[src/rtl/ifetch_unit.sv]
// ifetch_unit: PC owner and imem request/response fetch stage feeding the decoder
module ifetch_unit #(
    parameter logic [31:0] RESET_PC  = 32'h0000_0000,
    parameter int          TIMEOUT   = 16,
    parameter logic [31:0] NOP_INSTR = 32'h0000_0013
) (
    input  logic        clk,
    input  logic        rst,
    input  logic        stall,
    input  logic        branch,
    input  logic [31:0] branch_target,
    output logic        imem_req,
    output logic [31:0] imem_addr,
    input  logic [31:0] imem_rdata,
    input  logic        imem_rvalid,
    output logic        instr_valid,
    output logic [31:0] instr,
    output logic [6:0]  opcode,
    output logic [2:0]  func3,
    output logic [6:0]  func7,
    output logic [31:0] pc,
    output logic [31:0] pc_plus_4,
    output logic [31:0] retired,
    output logic        misalign_err,
    output logic        fetch_err
);
    typedef enum logic [2:0] {RST_WAIT, FETCH, WAIT, ISSUE, ERROR} state_t;
    state_t state, state_nxt;
    logic [7:0] cnt;
    logic retire, got, timeout;
    assign imem_req  = state == FETCH;
    assign imem_addr = pc;
    assign pc_plus_4 = pc + 32'd4;
    assign opcode    = instr[6:0];
    assign func3     = instr[14:12];
    assign func7     = instr[31:25];
    // state register, reset forces a clean restart from RST_WAIT
    always_ff @(posedge clk or posedge rst)
        if (rst) state <= RST_WAIT;
        else     state <= state_nxt;
    // next state plus the single-cycle events that steer the datapath
    always_comb begin
        state_nxt = state;
        got       = state == WAIT && imem_rvalid;
        timeout   = state == WAIT && !imem_rvalid && cnt == 8'(TIMEOUT - 1);
        retire    = state == ISSUE && !stall;
        case (state)
            RST_WAIT: state_nxt = FETCH;
            FETCH:    state_nxt = WAIT;
            WAIT:     state_nxt = got ? ISSUE : timeout ? ERROR : WAIT;
            ISSUE:    state_nxt = retire ? FETCH : ISSUE;
            default:  state_nxt = ERROR;
        endcase
    end
    // PC, held instruction, wait counter, retire count and error flags
    always_ff @(posedge clk or posedge rst)
        if (rst) begin
            pc           <= RESET_PC;
            instr        <= NOP_INSTR;
            instr_valid  <= 1'b0;
            retired      <= 32'd0;
            misalign_err <= 1'b0;
            fetch_err    <= 1'b0;
            cnt          <= 8'd0;
        end else begin
            misalign_err <= retire && branch && |branch_target[1:0];
            if (state == FETCH) cnt <= 8'd0;
            else if (state == WAIT && !imem_rvalid) cnt <= cnt + 8'd1;
            if (timeout) fetch_err <= 1'b1;
            if (got) begin
                instr       <= imem_rdata;
                instr_valid <= 1'b1;
            end
            if (retire) begin
                retired     <= retired + 32'd1;
                pc          <= branch ? {branch_target[31:2], 2'b00} : pc + 32'd4;
                instr       <= NOP_INSTR;
                instr_valid <= 1'b0;
            end
        end
endmodule
[config.mk]
export PLATFORM = asap7
export DESIGN_NAME = ifetch_unit
export DESIGN_NICKNAME = d
export VERILOG_FILES = /design/src/rtl/ifetch_unit.sv
export SDC_FILE = /design/constraint.sdc
export NUM_CORES = 1
export LEC_CHECK = 0
export ABC_AREA = 1
export BUFFER_PORTS_ARGS = -buffer_cell BUFx2_ASAP7_75t_R
export CORE_MARGIN = 1.5
export CORE_UTILIZATION = 57
export CORNER = BC
export DETAILED_ROUTE_END_ITERATION = 6
export MAX_ROUTING_LAYER = M5
export PLACE_DENSITY_LB_ADDON = 0.2
export SLEW_MARGIN = 10
export SYNTH_ARGS = -nofsm -noshare
export SYNTH_HDL_FRONTEND = slang
export SYNTH_SLANG_ARGS = --single-unit
[constraint.sdc]
# times in ps, capacitances in fF
create_clock -name clk -period 470 [get_ports clk]
set_input_delay 47 -clock clk [delete_from_list [all_inputs] [get_ports clk]]
set_output_delay 47 -clock clk [all_outputs]
set_load 5 [all_outputs]
**After elaboration in Yosys (flattened, before gate mapping)**

Index checks and enable logic that the tools add are counted.
Widths: inputs -> output; s select.

- Register bits after elaboration: 110
- Bits of input ports: 69
- Output and inout port bits: 181
- Word-level logic and storage cells: 38

- Add/subtract/negate cells: 3
- Equality and inequality tests: 4
- Mux-type cells: 11
- Reductions and logical operators: 12

Operators by type and width:

| operator | number |
|---|---|
| $mux 32 | 3 |
| $add 32x1->32 const B | 1 |
| $add 32x3->32 const B | 1 |
| $mux 8 | 2 |
| $pmux 3 s4 | 1 |
| $add 8x1->8 const B | 1 |
| $eq 8x4->1 const B | 1 |
| $eq 3x2->1 const B | 2 |
| $logic_and 1x1->1 | 6 |
| $mux 3 | 2 |
| $reduce_bool 2->1 | 2 |
| $eq 3x1->1 const B | 1 |
| $logic_not 3->1 | 1 |
| $logic_not 1->1 | 2 |
| $mux 1 | 2 |
| $mux 2 | 1 |
| $reduce_or 2->1 | 1 |

**Longest topological paths before layout**

Gate-level depths: netlist of run 1.

- Depth after elaboration: 6
- Gate-level depth with buffers: 9
- Gate-level depth less buffers: 9

**Worst setup path before layout of run 1**

OpenSTA, ideal clock, no wires.

- Path kind: register to output
- Start point: register pc[2] (netlist: imem_addr[2])
- End point: output port pc_plus_4[25]
- Arrival: 220.9 ps
- Data required time: 423.0 ps
- Slack: 202.1 ps
- Stages on the path, launching flop included: 9
- Path buffers: 0
- Cell sequence: DFFASRHQNx1 > NOR2x2 > NAND2x2 > NOR2x2 > NAND2x2 > INVx3 > NAND2x2 > XOR2x1 > INVx1

- Longest elaborated chain between the ends: 1

RTL lines:

| element | line | RTL |
|---|---|---|
| start, declared | 21 | `output logic [31:0] pc,` |
| start signal, assigned | 76 | `pc <= branch ? {branch_target[31:2], 2'b00} : pc + 32'd4;` |
| $add 32x3->32 | 33 | `assign pc_plus_4 = pc + 32'd4;` |
| end, declared | 22 | `output logic [31:0] pc_plus_4,` |

Every way passes these cells.

**Final worst setup path of run 1**

- Start point: register pc[2] (netlist: imem_addr[2])
- End point: output port pc_plus_4[29]

Same word-level chain as after synthesis.

==> results.toml, run 1 <==
[critical_path]
cp_max_fo = 8
crit_type = "flip-flop to output pin"
cp_common_cell = "NAND2x2"
worstPathRequired_ps = 423
timing.reg2reg.setup_slack_ps = 169
slowest_stage = "DFFASRHQNx1"
reg2reg_from = "state[2]$_DFF_PP0_"
worstPathCellList = "NOR2x2 > NAND2x2 > NOR2x2 > NAND2x2 > INVx3 > NAND2x2 > NOR2x1 > OR2x2 > BUFx2"
crit_start = "imem_addr[2]$_DFFE_PP0P_"
critPathLaunchType = "flip-flop"
crit_path_max_incr_delay_ps = 62
critPathCapture = "pc_plus_4[29]"
reg2reg_depth = 9
worstReg2RegEnd = "retired[27]$_DFFE_PP0P_"
worstSetupEndpointType = "output pin"
critPathArrivalTime_ps = 291

[synth]
synth.area.top_cells = "DFFASRHQNx1, NOR2x1, NAND2x1"
synth_common_cells = "INVx1, DFFASRHQNx1, NOR2x1"
yosysMostFrequentCell = "INVx1"
synthCells = 758
yosysWarnings = 1
yosysSeqAreaShare = 0.412
synth_area_per_cell_um2 = 0.131
ys_types = 33
synth_top_cell_by_area = "DFFASRHQNx1"
async_flop_share = 1.00
syn_area_um2 = 99.4
synth-seq-cells = 108
synth_flop_cell = "DFFASRHQNx1"
synth_top_area_frac = 0.412

[status]
outcome = "finished, final reports clean"

[sta]
skew_ps = 4.40
slew_violations = 0
rsz0062_at_grt = "false"
fin_crit_ps = 338
fin_ws_ps = 132
worstMarginPinSlew_ps = 224
timing.setup.tns_ps = 0
final_hold_viol_count = 0
setup-violations-final = 0
fin_crit_sh = 0.719
worst_slew_margin_rel = 0.300
maxClockFrequency_mhz = 2960

[power_and_ir_drop]
p_sw_mw = 0.152
finalPower_mw = 0.442
power_leakage_nw = 70.1
p_sw_frac = 0.343
peakVddDrop_v = 0.00162
pwr-share-seq = 0.495
p_clk_frac = 0.427
p_comb_frac = 0.077
powerDensity_mw_per_mm2 = 3630
intPower_mw = 0.290

[cts]
htreeDepth = 3
clk_pin_slew_ps = 25
cts_root_buf = "BUFx4"
cts_inserted_buffers = 9
cts_resized = 0
cts_setup_buffers = 0
postCtsHoldBufs = 0
cts.sinks = 108
clkLatencyLatePin_ps = 52
clockBufferDepth = 2
cts_tree = "done"

[floorplan]
io_pins = 250
die-area_um2 = 263
die_h_um = 16.2
dieWidth_um = 16.2
rows = 48
initial_core_util = 0.582
coreArea_um2 = 171

[min_path]
hold_class = "primary input to flip-flop"

[routing]
drc_errors = 0
drt_iter0_drc = 167
drt-wirelength-per-cell_um = 1.95
antenna_left = 0
via_count = 7422
routed-wl-m4_um = 211
totalWireLength_um = 2250
wl_m2_um = 783
drt-pass1-iter-count = 4
wl_m3_um = 1030
post_drt_via_cell_ratio = 6.42

[flow_run]
maxCapViolCount = 0

[placement]
dp_hpwl_um = 1820
post-place-cells = 1140
place_congestion = 0.625
portBuffers = 243
place_ws_ps = 177

[global_routing]
grt_pass1_vias = 6863
track_usage = 0.134
grt_max_degree = 62
grt.overflow.total = 0
grt_pass1_wl_um = 3490

[cells_and_area]
syn_to_final_growth_pct = 22.7
nNetsFinal = 1124
num_antenna_cells = 0
utilization = 0.714
drive_gt1_frac = 0.342
fin_cells = 1156
## per-stage QoR
stage          instance area [um2]  hold slack (ps)
2_1_floorplan                  104             36.0
3_3_place_gp                   120             37.1
3_5_place_dp                   120             37.1
4_1_cts                        122             2.65
5_1_grt                        122            0.116
6_report                       122             4.55
## cell usage in the layout (no fill, tap or decap), types with 3 or more instances in the layout
cell,netlist,routed
AOI22x1,21,21
AO21x1,16,16
XOR2x2,38,38
OA21x2,20,20
NAND2x2,6,6
NOR2x2,3,3
BUFx4,0,9
AO22x1,7,7
AO32x1,29,29
AND4x1,4,4
INVx2,5,6
NAND3x1,13,13
DFFASRHQNx1,108,108
AND2x2,16,16
AND3x1,14,14
NOR3x1,7,7
BUFx2,70,244
NAND2x1,77,77
TIEHIx1,1,108
INVx1,151,150
AOI21x1,16,16
NOR2x1,89,89
TIELOx1,1,6
OR2x2,6,6
OAI21x1,27,27
## power by group through the flow
| stage | clock network, mW | logic (mW) | registers (mW) |
|---|---|---|---|
| finish | 0.189 | 0.0342 | 0.219 |
| global route | 0.202 | 0.0366 | 0.219 |
| CTS | 0.191 | 0.0339 | 0.219 |
| detailed placement | 0 | 0.0339 | 0.226 |
| global placement | 0 | 0.0338 | 0.226 |
| floorplan | 0 | 0.0198 | 0.228 |
## flip-flops by register name (all words and copies together) (netlist names)
name and cells:
instr 32, retired 32, imem_addr 30, cnt 8
state 3, fetch_err 1, instr_valid 1, misalign_err 1
## worst min-delay path by stage
stage / startpoint / slack (ps) / endpoint / cells after the start
after detailed placement: fetch_err$_DFFE_PP0P_ / 37 / fetch_err$_DFFE_PP0P_ / 1
after floorplan: fetch_err$_DFFE_PP0P_ / 36 / fetch_err$_DFFE_PP0P_ / 1
final: branch_target[30] / 5 / imem_addr[30]$_DFFE_PP0P_ / 3
after CTS: branch_target[27] / 3 / imem_addr[27]$_DFFE_PP0P_ / 3
after global placement: fetch_err$_DFFE_PP0P_ / 37 / fetch_err$_DFFE_PP0P_ / 1
after global routing: branch_target[30] / 0.1 / imem_addr[30]$_DFFE_PP0P_ / 3
## final cells by class
cell class                      instances  area [um2]
Clock buffer                           10       0.991
Clock inverter                          6        1.08
Fill cell                             987        48.8
Inverter                              157        6.98
Multi-Input combinational cell        419        46.1
Sequential cell                       108        40.9
Tap cell                               96        2.80
Tie cell                              114        4.99
Timing Repair Buffer                  246        18.0
## kinds of logic (layout without fill, tap and decap cells)
group,Yosys count,after routing,share of synthesized area
simple gates,241,241,0.238
compound gates,138,138,0.161
xor+xnor,40,40,0.0648
other cells,2,114,0.000880
flops,108,108,0.412
buf+inv,229,419,0.123
## critical path: cells and delay by family, from the launching register on
kind,cells,cell delay (ps)
and+or+nand+nor,7,136
DFF,1,62
buffers and inverters,2,33
## layer usage
layer | GRT usage | vias to the layer above | share of wire
M2 | 0.229 | 3948 | 0.35
M6 | - | 0 | 0
M1 | - | 2796 | -
M4 | 0.0251 | 175 | 0.094
M3 | 0.192 | 503 | 0.46
M5 | 0.0622 | 0 | 0.10
M7 | - | - | 0
Note: power is estimated with default switching activity, not from simulation.
==> run 2, diff against run 1 <==
- ABC_AREA: 1 -> 0
- CORE_UTILIZATION: 57 -> 52
- clock period: 470 -> 330 ps (I/O delays scaled with it)
==> run 2 against run 1 <==
Compared with the run above:
- design area down 3.7%
- critical path depth decreased by 3
- synthesized cell count down 11%
- clock power grew 38%
- critical endpoint is now pc_plus_4[25]
- via count decreased by 2.6%
- first-iteration DRC count shrank 18%
- non-clock buffer count grew 48
==> results.toml, run 2 <==
[min_path]
hp-start = "imem_rdata[1]"
hold_class = "primary input to flip-flop"

[cells_and_area]
num_antenna_cells = 0
fin_cells = 1099
nNetsFinal = 1066
final_cell_mix = "BUFx2, INVx1, DFFASRHQNx1, TIEHIx1, XNOR2x2"
syn_to_final_growth_pct = 26.1
fillers = 966
final_common_cell = "BUFx2"
drive_gt1_frac = 0.440
utilization = 0.666

[sta]
maxClockFrequency_mhz = 3100
final_hold_viol_count = 0
worst_slew_margin_rel = 0.582
timing.setup.tns_ps = 0
skew_ps = 4.42
fin_crit_sh = 0.978
rsz0062_at_grt = "true"
fin_crit_ps = 323
slew_violations = 0
worstMarginPinSlew_ps = 134
setup-violations-final = 0

[routing]
drt-pass1-iter-count = 4
drt_iter0_drc = 137
via_count = 7227
post_drt_via_cell_ratio = 6.58
drt-wirelength-per-cell_um = 2.02
totalWireLength_um = 2220
drc_errors = 0
antenna_left = 0

[power_and_ir_drop]
peakVddDrop_v = 0.00269
powerDensity_mw_per_mm2 = 5960
power_leakage_nw = 64.7

[synth]
synth-seq-cells = 108
synth.area.top_cells = "DFFASRHQNx1, XNOR2x2, BUFx2"
synth_flop_cell = "DFFASRHQNx1"
syn_area_um2 = 93.2
synth_common_cells = "INVx1, DFFASRHQNx1, BUFx2"
synth_top_cell_by_area = "DFFASRHQNx1"
yosysSeqAreaShare = 0.440
async_flop_share = 1.00
yosysMostFrequentCell = "INVx1"
ys_types = 34
synth_top_area_frac = 0.440
synthCells = 671
yosysWarnings = 1
synth_area_per_cell_um2 = 0.139

[critical_path]
reg2reg_from = "retired[0]$_DFFE_PP0P_"
worstPathCellList = "OR4x2 > OR3x2 > OR5x2 > NOR3x1 > XNOR2x2 > BUFx2"
crit_type = "flip-flop to output pin"
slowest_stage = "OR5x2"
cp_max_fo = 9
crit_start = "imem_addr[8]$_DFFE_PP0P_"
critPathLaunchType = "flip-flop"
critPathArrivalTime_ps = 290
crit_path_max_incr_delay_ps = 51
worstSetupEndpointType = "output pin"
worstPathRequired_ps = 297

[floorplan]
die-area_um2 = 268
io_pins = 250
rows = 49
die_h_um = 16.4
dieWidth_um = 16.4
initial_core_util = 0.528
coreArea_um2 = 176

[global_routing]
grt_pass1_vias = 6738
grt.overflow.total = 0
track_usage = 0.128
grt_max_degree = 41
grt_pass1_wl_um = 3380

[cts]
cts_tree = "done"
cts_inserted_buffers = 9
cts_root_buf = "BUFx4"
htreeDepth = 3
clockBufferDepth = 2
clkLatencyLatePin_ps = 50
cts.sinks = 108
clk_pin_slew_ps = 23

[placement]
dp_hpwl_um = 1670
portBuffers = 243
post-place-cells = 1043
place_congestion = 0.618

[flow_run]
maxCapViolCount = 0

[status]
outcome = "finished, final reports clean"
run 2: cell count changes in the layout (fill, tap and decap cells not counted), sizes merged, moves of 18 or more:
cell / delta
OR3: +36
XOR2: -36
BUF: +49
OR5: +18
OR4: +26
AO22: +34
INV: -42
AOI22: -18
AO32: -25
XNOR2: +51
NAND2: -67
NOR2: -78
run 2: worst paths after layout:
check / to / slack, ps / cells after the start
setup / recovery: pc_plus_4[25] / 7 / 6
hold / removal: instr[1]$_DFFE_PP1P_ / 4 / 4
setup reg to reg: retired[22]$_DFFE_PP0P_ / 66 / 5
hold reg to reg: fetch_err$_DFFE_PP0P_ / 39 / 1
max in group asynchronous: retired[27]$_DFFE_PP0P_ / 245 / 3
min in group asynchronous: instr[5]$_DFFE_PP0P_ / 9 / 2
run 2: critical path, delay by kind of cell, from the launching register on:
kind,cells,cell delay [ps]
flip-flops,1,47
XOR/XNOR,1,28
AND/OR/NAND/NOR,4,141
buffers and inverters,1,20
run 2: logic make-up (layout without fill, tap and decap cells):
group                  after synthesis  count (layout)  share of synthesized area
AND/OR/NAND/NOR                    169             169                      0.176
buffers and inverters              206             424                      0.128
AO/OA/AOI/OAI                      131             131                      0.160
XOR/XNOR                            55              55                     0.0953
flip-flops                         108             108                      0.440
other                                2             114                   0.000939
run 2: per-layer routing:
layer | part of all wire | vias up | global-route usage | wire length, um
M1 | - | 2720 | - | -
M2 | 0.38 | 3881 | 0.233 | 844
M3 | 0.45 | 495 | 0.182 | 989
M4 | 0.11 | 131 | 0.0321 | 240
M5 | 0.064 | 0 | 0.0372 | 142
M6 | 0 | 0 | - | 0
M7 | 0 | - | - | 0
run 2: through the flow:
step | worst slack (ps) | hold WS [ps] | area (um2) | power, mW
after floorplan | 12.8 | 33.8 | 98.1 | 0.408
after global placement | 45.2 | 37.4 | 113 | 0.439
after detailed placement | 41.4 | 38.1 | 113 | 0.440
after CTS | 2.34 | 1.41 | 117 | 0.703
after global routing | -0.0306 | 0.837 | 117 | 0.724
final | 7.39 | 3.73 | 117 | 0.700
run 2: timing repair:
item                                    in CTS  in global routing
hold buffers                                34                  0
cloned                                       0                  0
endpoints found under the setup margin       8                  3
setup buffers                                4                  3
resized for setup                            1                  1
pin swaps                                    0                  3
endpoints found under the hold margin       33                  0
run 2: power by group:
group,switching (mW),internal (mW)
Clock,0.168,0.0929
Combinational,0.0665,0.0471
Sequential,0.00812,0.317
run 2: cell type report:
cell class	count	area (um2)	share of cell area
Sequential cell	108	40.9	0.348
Tap cell	98	2.86	0.0243
Clock inverter	4	0.394	0.00335
Multi-Input combinational cell	355	40.2	0.343
Timing Repair Buffer	294	21.9	0.186
Inverter	115	5.04	0.0429
Tie cell	114	4.99	0.0424
Clock buffer	11	1.17	0.00993
==> run 3, diff against run 2 <==
- BUFFER_PORTS_ARGS: -buffer_cell BUFx2_ASAP7_75t_R -> unset
- CORE_UTILIZATION: 52 -> 64
- DONT_BUFFER_PORTS: unset -> 1
==> run 3 against run 2 <==
Compared with the run above:
- count of clock-buffer cells in the layout decreased by 1
- clock power decreased by 5%
- flip-flop and latch count unchanged
- utilization increased by 5.5 points
- register-to-register slack got worse by 16 ps
- routed wire length decreased by 4.6%
- design area decreased by 12%
- final cell count decreased by 18%
- critical path type unchanged
- critical endpoint unchanged
- highest routed layer unchanged
==> results.toml, run 3 (synthesized netlist as in run 2, its figures left out) <==
[min_path]
hold_depth = 3
hp-start = "branch_target[28]"
hold_class = "primary input to flip-flop"

[global_routing]
grt.overflow.total = 0
grt_pass1_wl_um = 3190
grt_pass1_vias = 6050
track_usage = 0.142
grt_max_degree = 45

[critical_path]
cp_max_fo = 9
worstReg2RegEnd = "instr[16]$_DFFE_PP0P_"
timing.reg2reg.setup_slack_ps = 50
crit_type = "flip-flop to output pin"
critPathArrivalTime_ps = 289
worstPathCellList = "OR4x2 > OR3x2 > OR5x2 > NOR3x1 > XNOR2x2"
critPathCapture = "pc_plus_4[25]"
worstSetupEndpointType = "output pin"
reg2reg_from = "state[1]$_DFF_PP0_"
reg2reg_depth = 5
worstPathRequired_ps = 297
crit_start = "imem_addr[8]$_DFFE_PP0P_"
crit_path_max_incr_delay_ps = 54
critPathLaunchType = "flip-flop"
slowest_stage = "OR5x2"

[power_and_ir_drop]
power_leakage_nw = 52.5
peakVddDrop_v = 0.00243
powerDensity_mw_per_mm2 = 6450

[routing]
drc_errors = 0
via_count = 6692
totalWireLength_um = 2120
drt-pass1-iter-count = 4
drt-wirelength-per-cell_um = 2.35
antenna_left = 0
drt_iter0_drc = 199
post_drt_via_cell_ratio = 7.44

[placement]
place_congestion = 0.659
dp_hpwl_um = 1510
portBuffers = 0
placed_area_um2 = 94.7

[sta]
fin_crit_ps = 322
slew_violations = 0
setup-violations-final = 0
skew_ps = 3.92
maxClockFrequency_mhz = 3110
worst_slew_margin_rel = 0.472
worstMarginPinSlew_ps = 169
fin_crit_sh = 0.974
timing.setup.tns_ps = 0
rsz0062_at_grt = "false"
final_hold_viol_count = 0

[cells_and_area]
final_common_cell = "INVx1"
syn_to_final_growth_pct = 10.7
drive_gt1_frac = 0.308
fin_area_um2 = 103
num_antenna_cells = 0
final_cell_mix = "INVx1, DFFASRHQNx1, TIEHIx1"
nNetsFinal = 877

[floorplan]
initial_core_util = 0.651
io_pins = 250
rows = 44
coreArea_um2 = 143
die-area_um2 = 227
die_h_um = 15.1
dieWidth_um = 15.1

[cts]
clockBufferDepth = 2
cts_inserted_buffers = 9
cts.sinks = 108
cts_tree = "done"
clkLatencyLatePin_ps = 50
cts_root_buf = "BUFx4"
clk_pin_slew_ps = 23
htreeDepth = 3

[status]
outcome = "finished, final reports clean"

[flow_run]
maxCapViolCount = 0
## run 3: how the worst min path moves through the flow
stage                     slack (ps)                        end
final                              3  imem_addr[28]$_DFFE_PP0P_
after global routing             0.6   imem_addr[7]$_DFFE_PP0P_
after CTS                        0.2    retired[14]$_DFFE_PP0P_
after detailed placement          35       instr[4]$_DFFE_PP1P_
after global placement            35       instr[1]$_DFFE_PP1P_
after floorplan                   34       instr[0]$_DFFE_PP1P_
## run 3: per-stage QoR
stage,hold WS (ps),total power [mW],util,setup WS [ps],cells
5_1_grt,0.632,0.685,0.721,0.602,900
3_3_place_gp,34.8,0.409,0.662,58.6,790
6_report,3.03,0.665,0.721,8.49,900
3_5_place_dp,34.8,0.410,0.662,54.9,790
4_1_cts,0.160,0.665,0.716,1.04,892
2_1_floorplan,33.8,0.408,-,12.8,783
## run 3: critical path: cells and delay by family, from the launching register on
family | cells | cell delay, ps
AND/OR/NAND/NOR | 4 | 147
XOR/XNOR | 1 | 34
flip-flops | 1 | 52
## run 3: per-layer routing
metal | up-vias | wire [um] | global-route usage
M7 | - | 0 | -
M6 | 0 | 0 | -
M5 | 0 | 135 | 0.0429
M4 | 175 | 319 | 0.0506
M3 | 639 | 989 | 0.214
M2 | 3536 | 670 | 0.227
M1 | 2342 | - | -
## run 3: where the power goes
group | total, mW | leakage (nW) | internal, mW | switching, mW
registers | 0.325 | 11.6 | 0.317 | 0.00824
logic | 0.0917 | 39.8 | 0.0311 | 0.0605
clock network | 0.248 | 1.07 | 0.0803 | 0.168
total | 0.665 | 52.5 | 0.429 | 0.236
## run 3: cell type report
type	count	area, um2
Inverter	115	5.04
Clock inverter	5	0.452
Timing Repair Buffer	105	7.90
Sequential cell	108	40.9
Fill cell	666	39.9
Clock buffer	10	0.991
Tap cell	88	2.57
Tie cell	114	4.99
Multi-Input combinational cell	355	40.2
## run 3: what timing repair did
action                     4_1_cts  5_1_grt
setup endpoints to repair        2        3
hold buffers                    87        5
resized for setup                1        0
hold endpoints to repair        49        6
setup buffers                    0        3
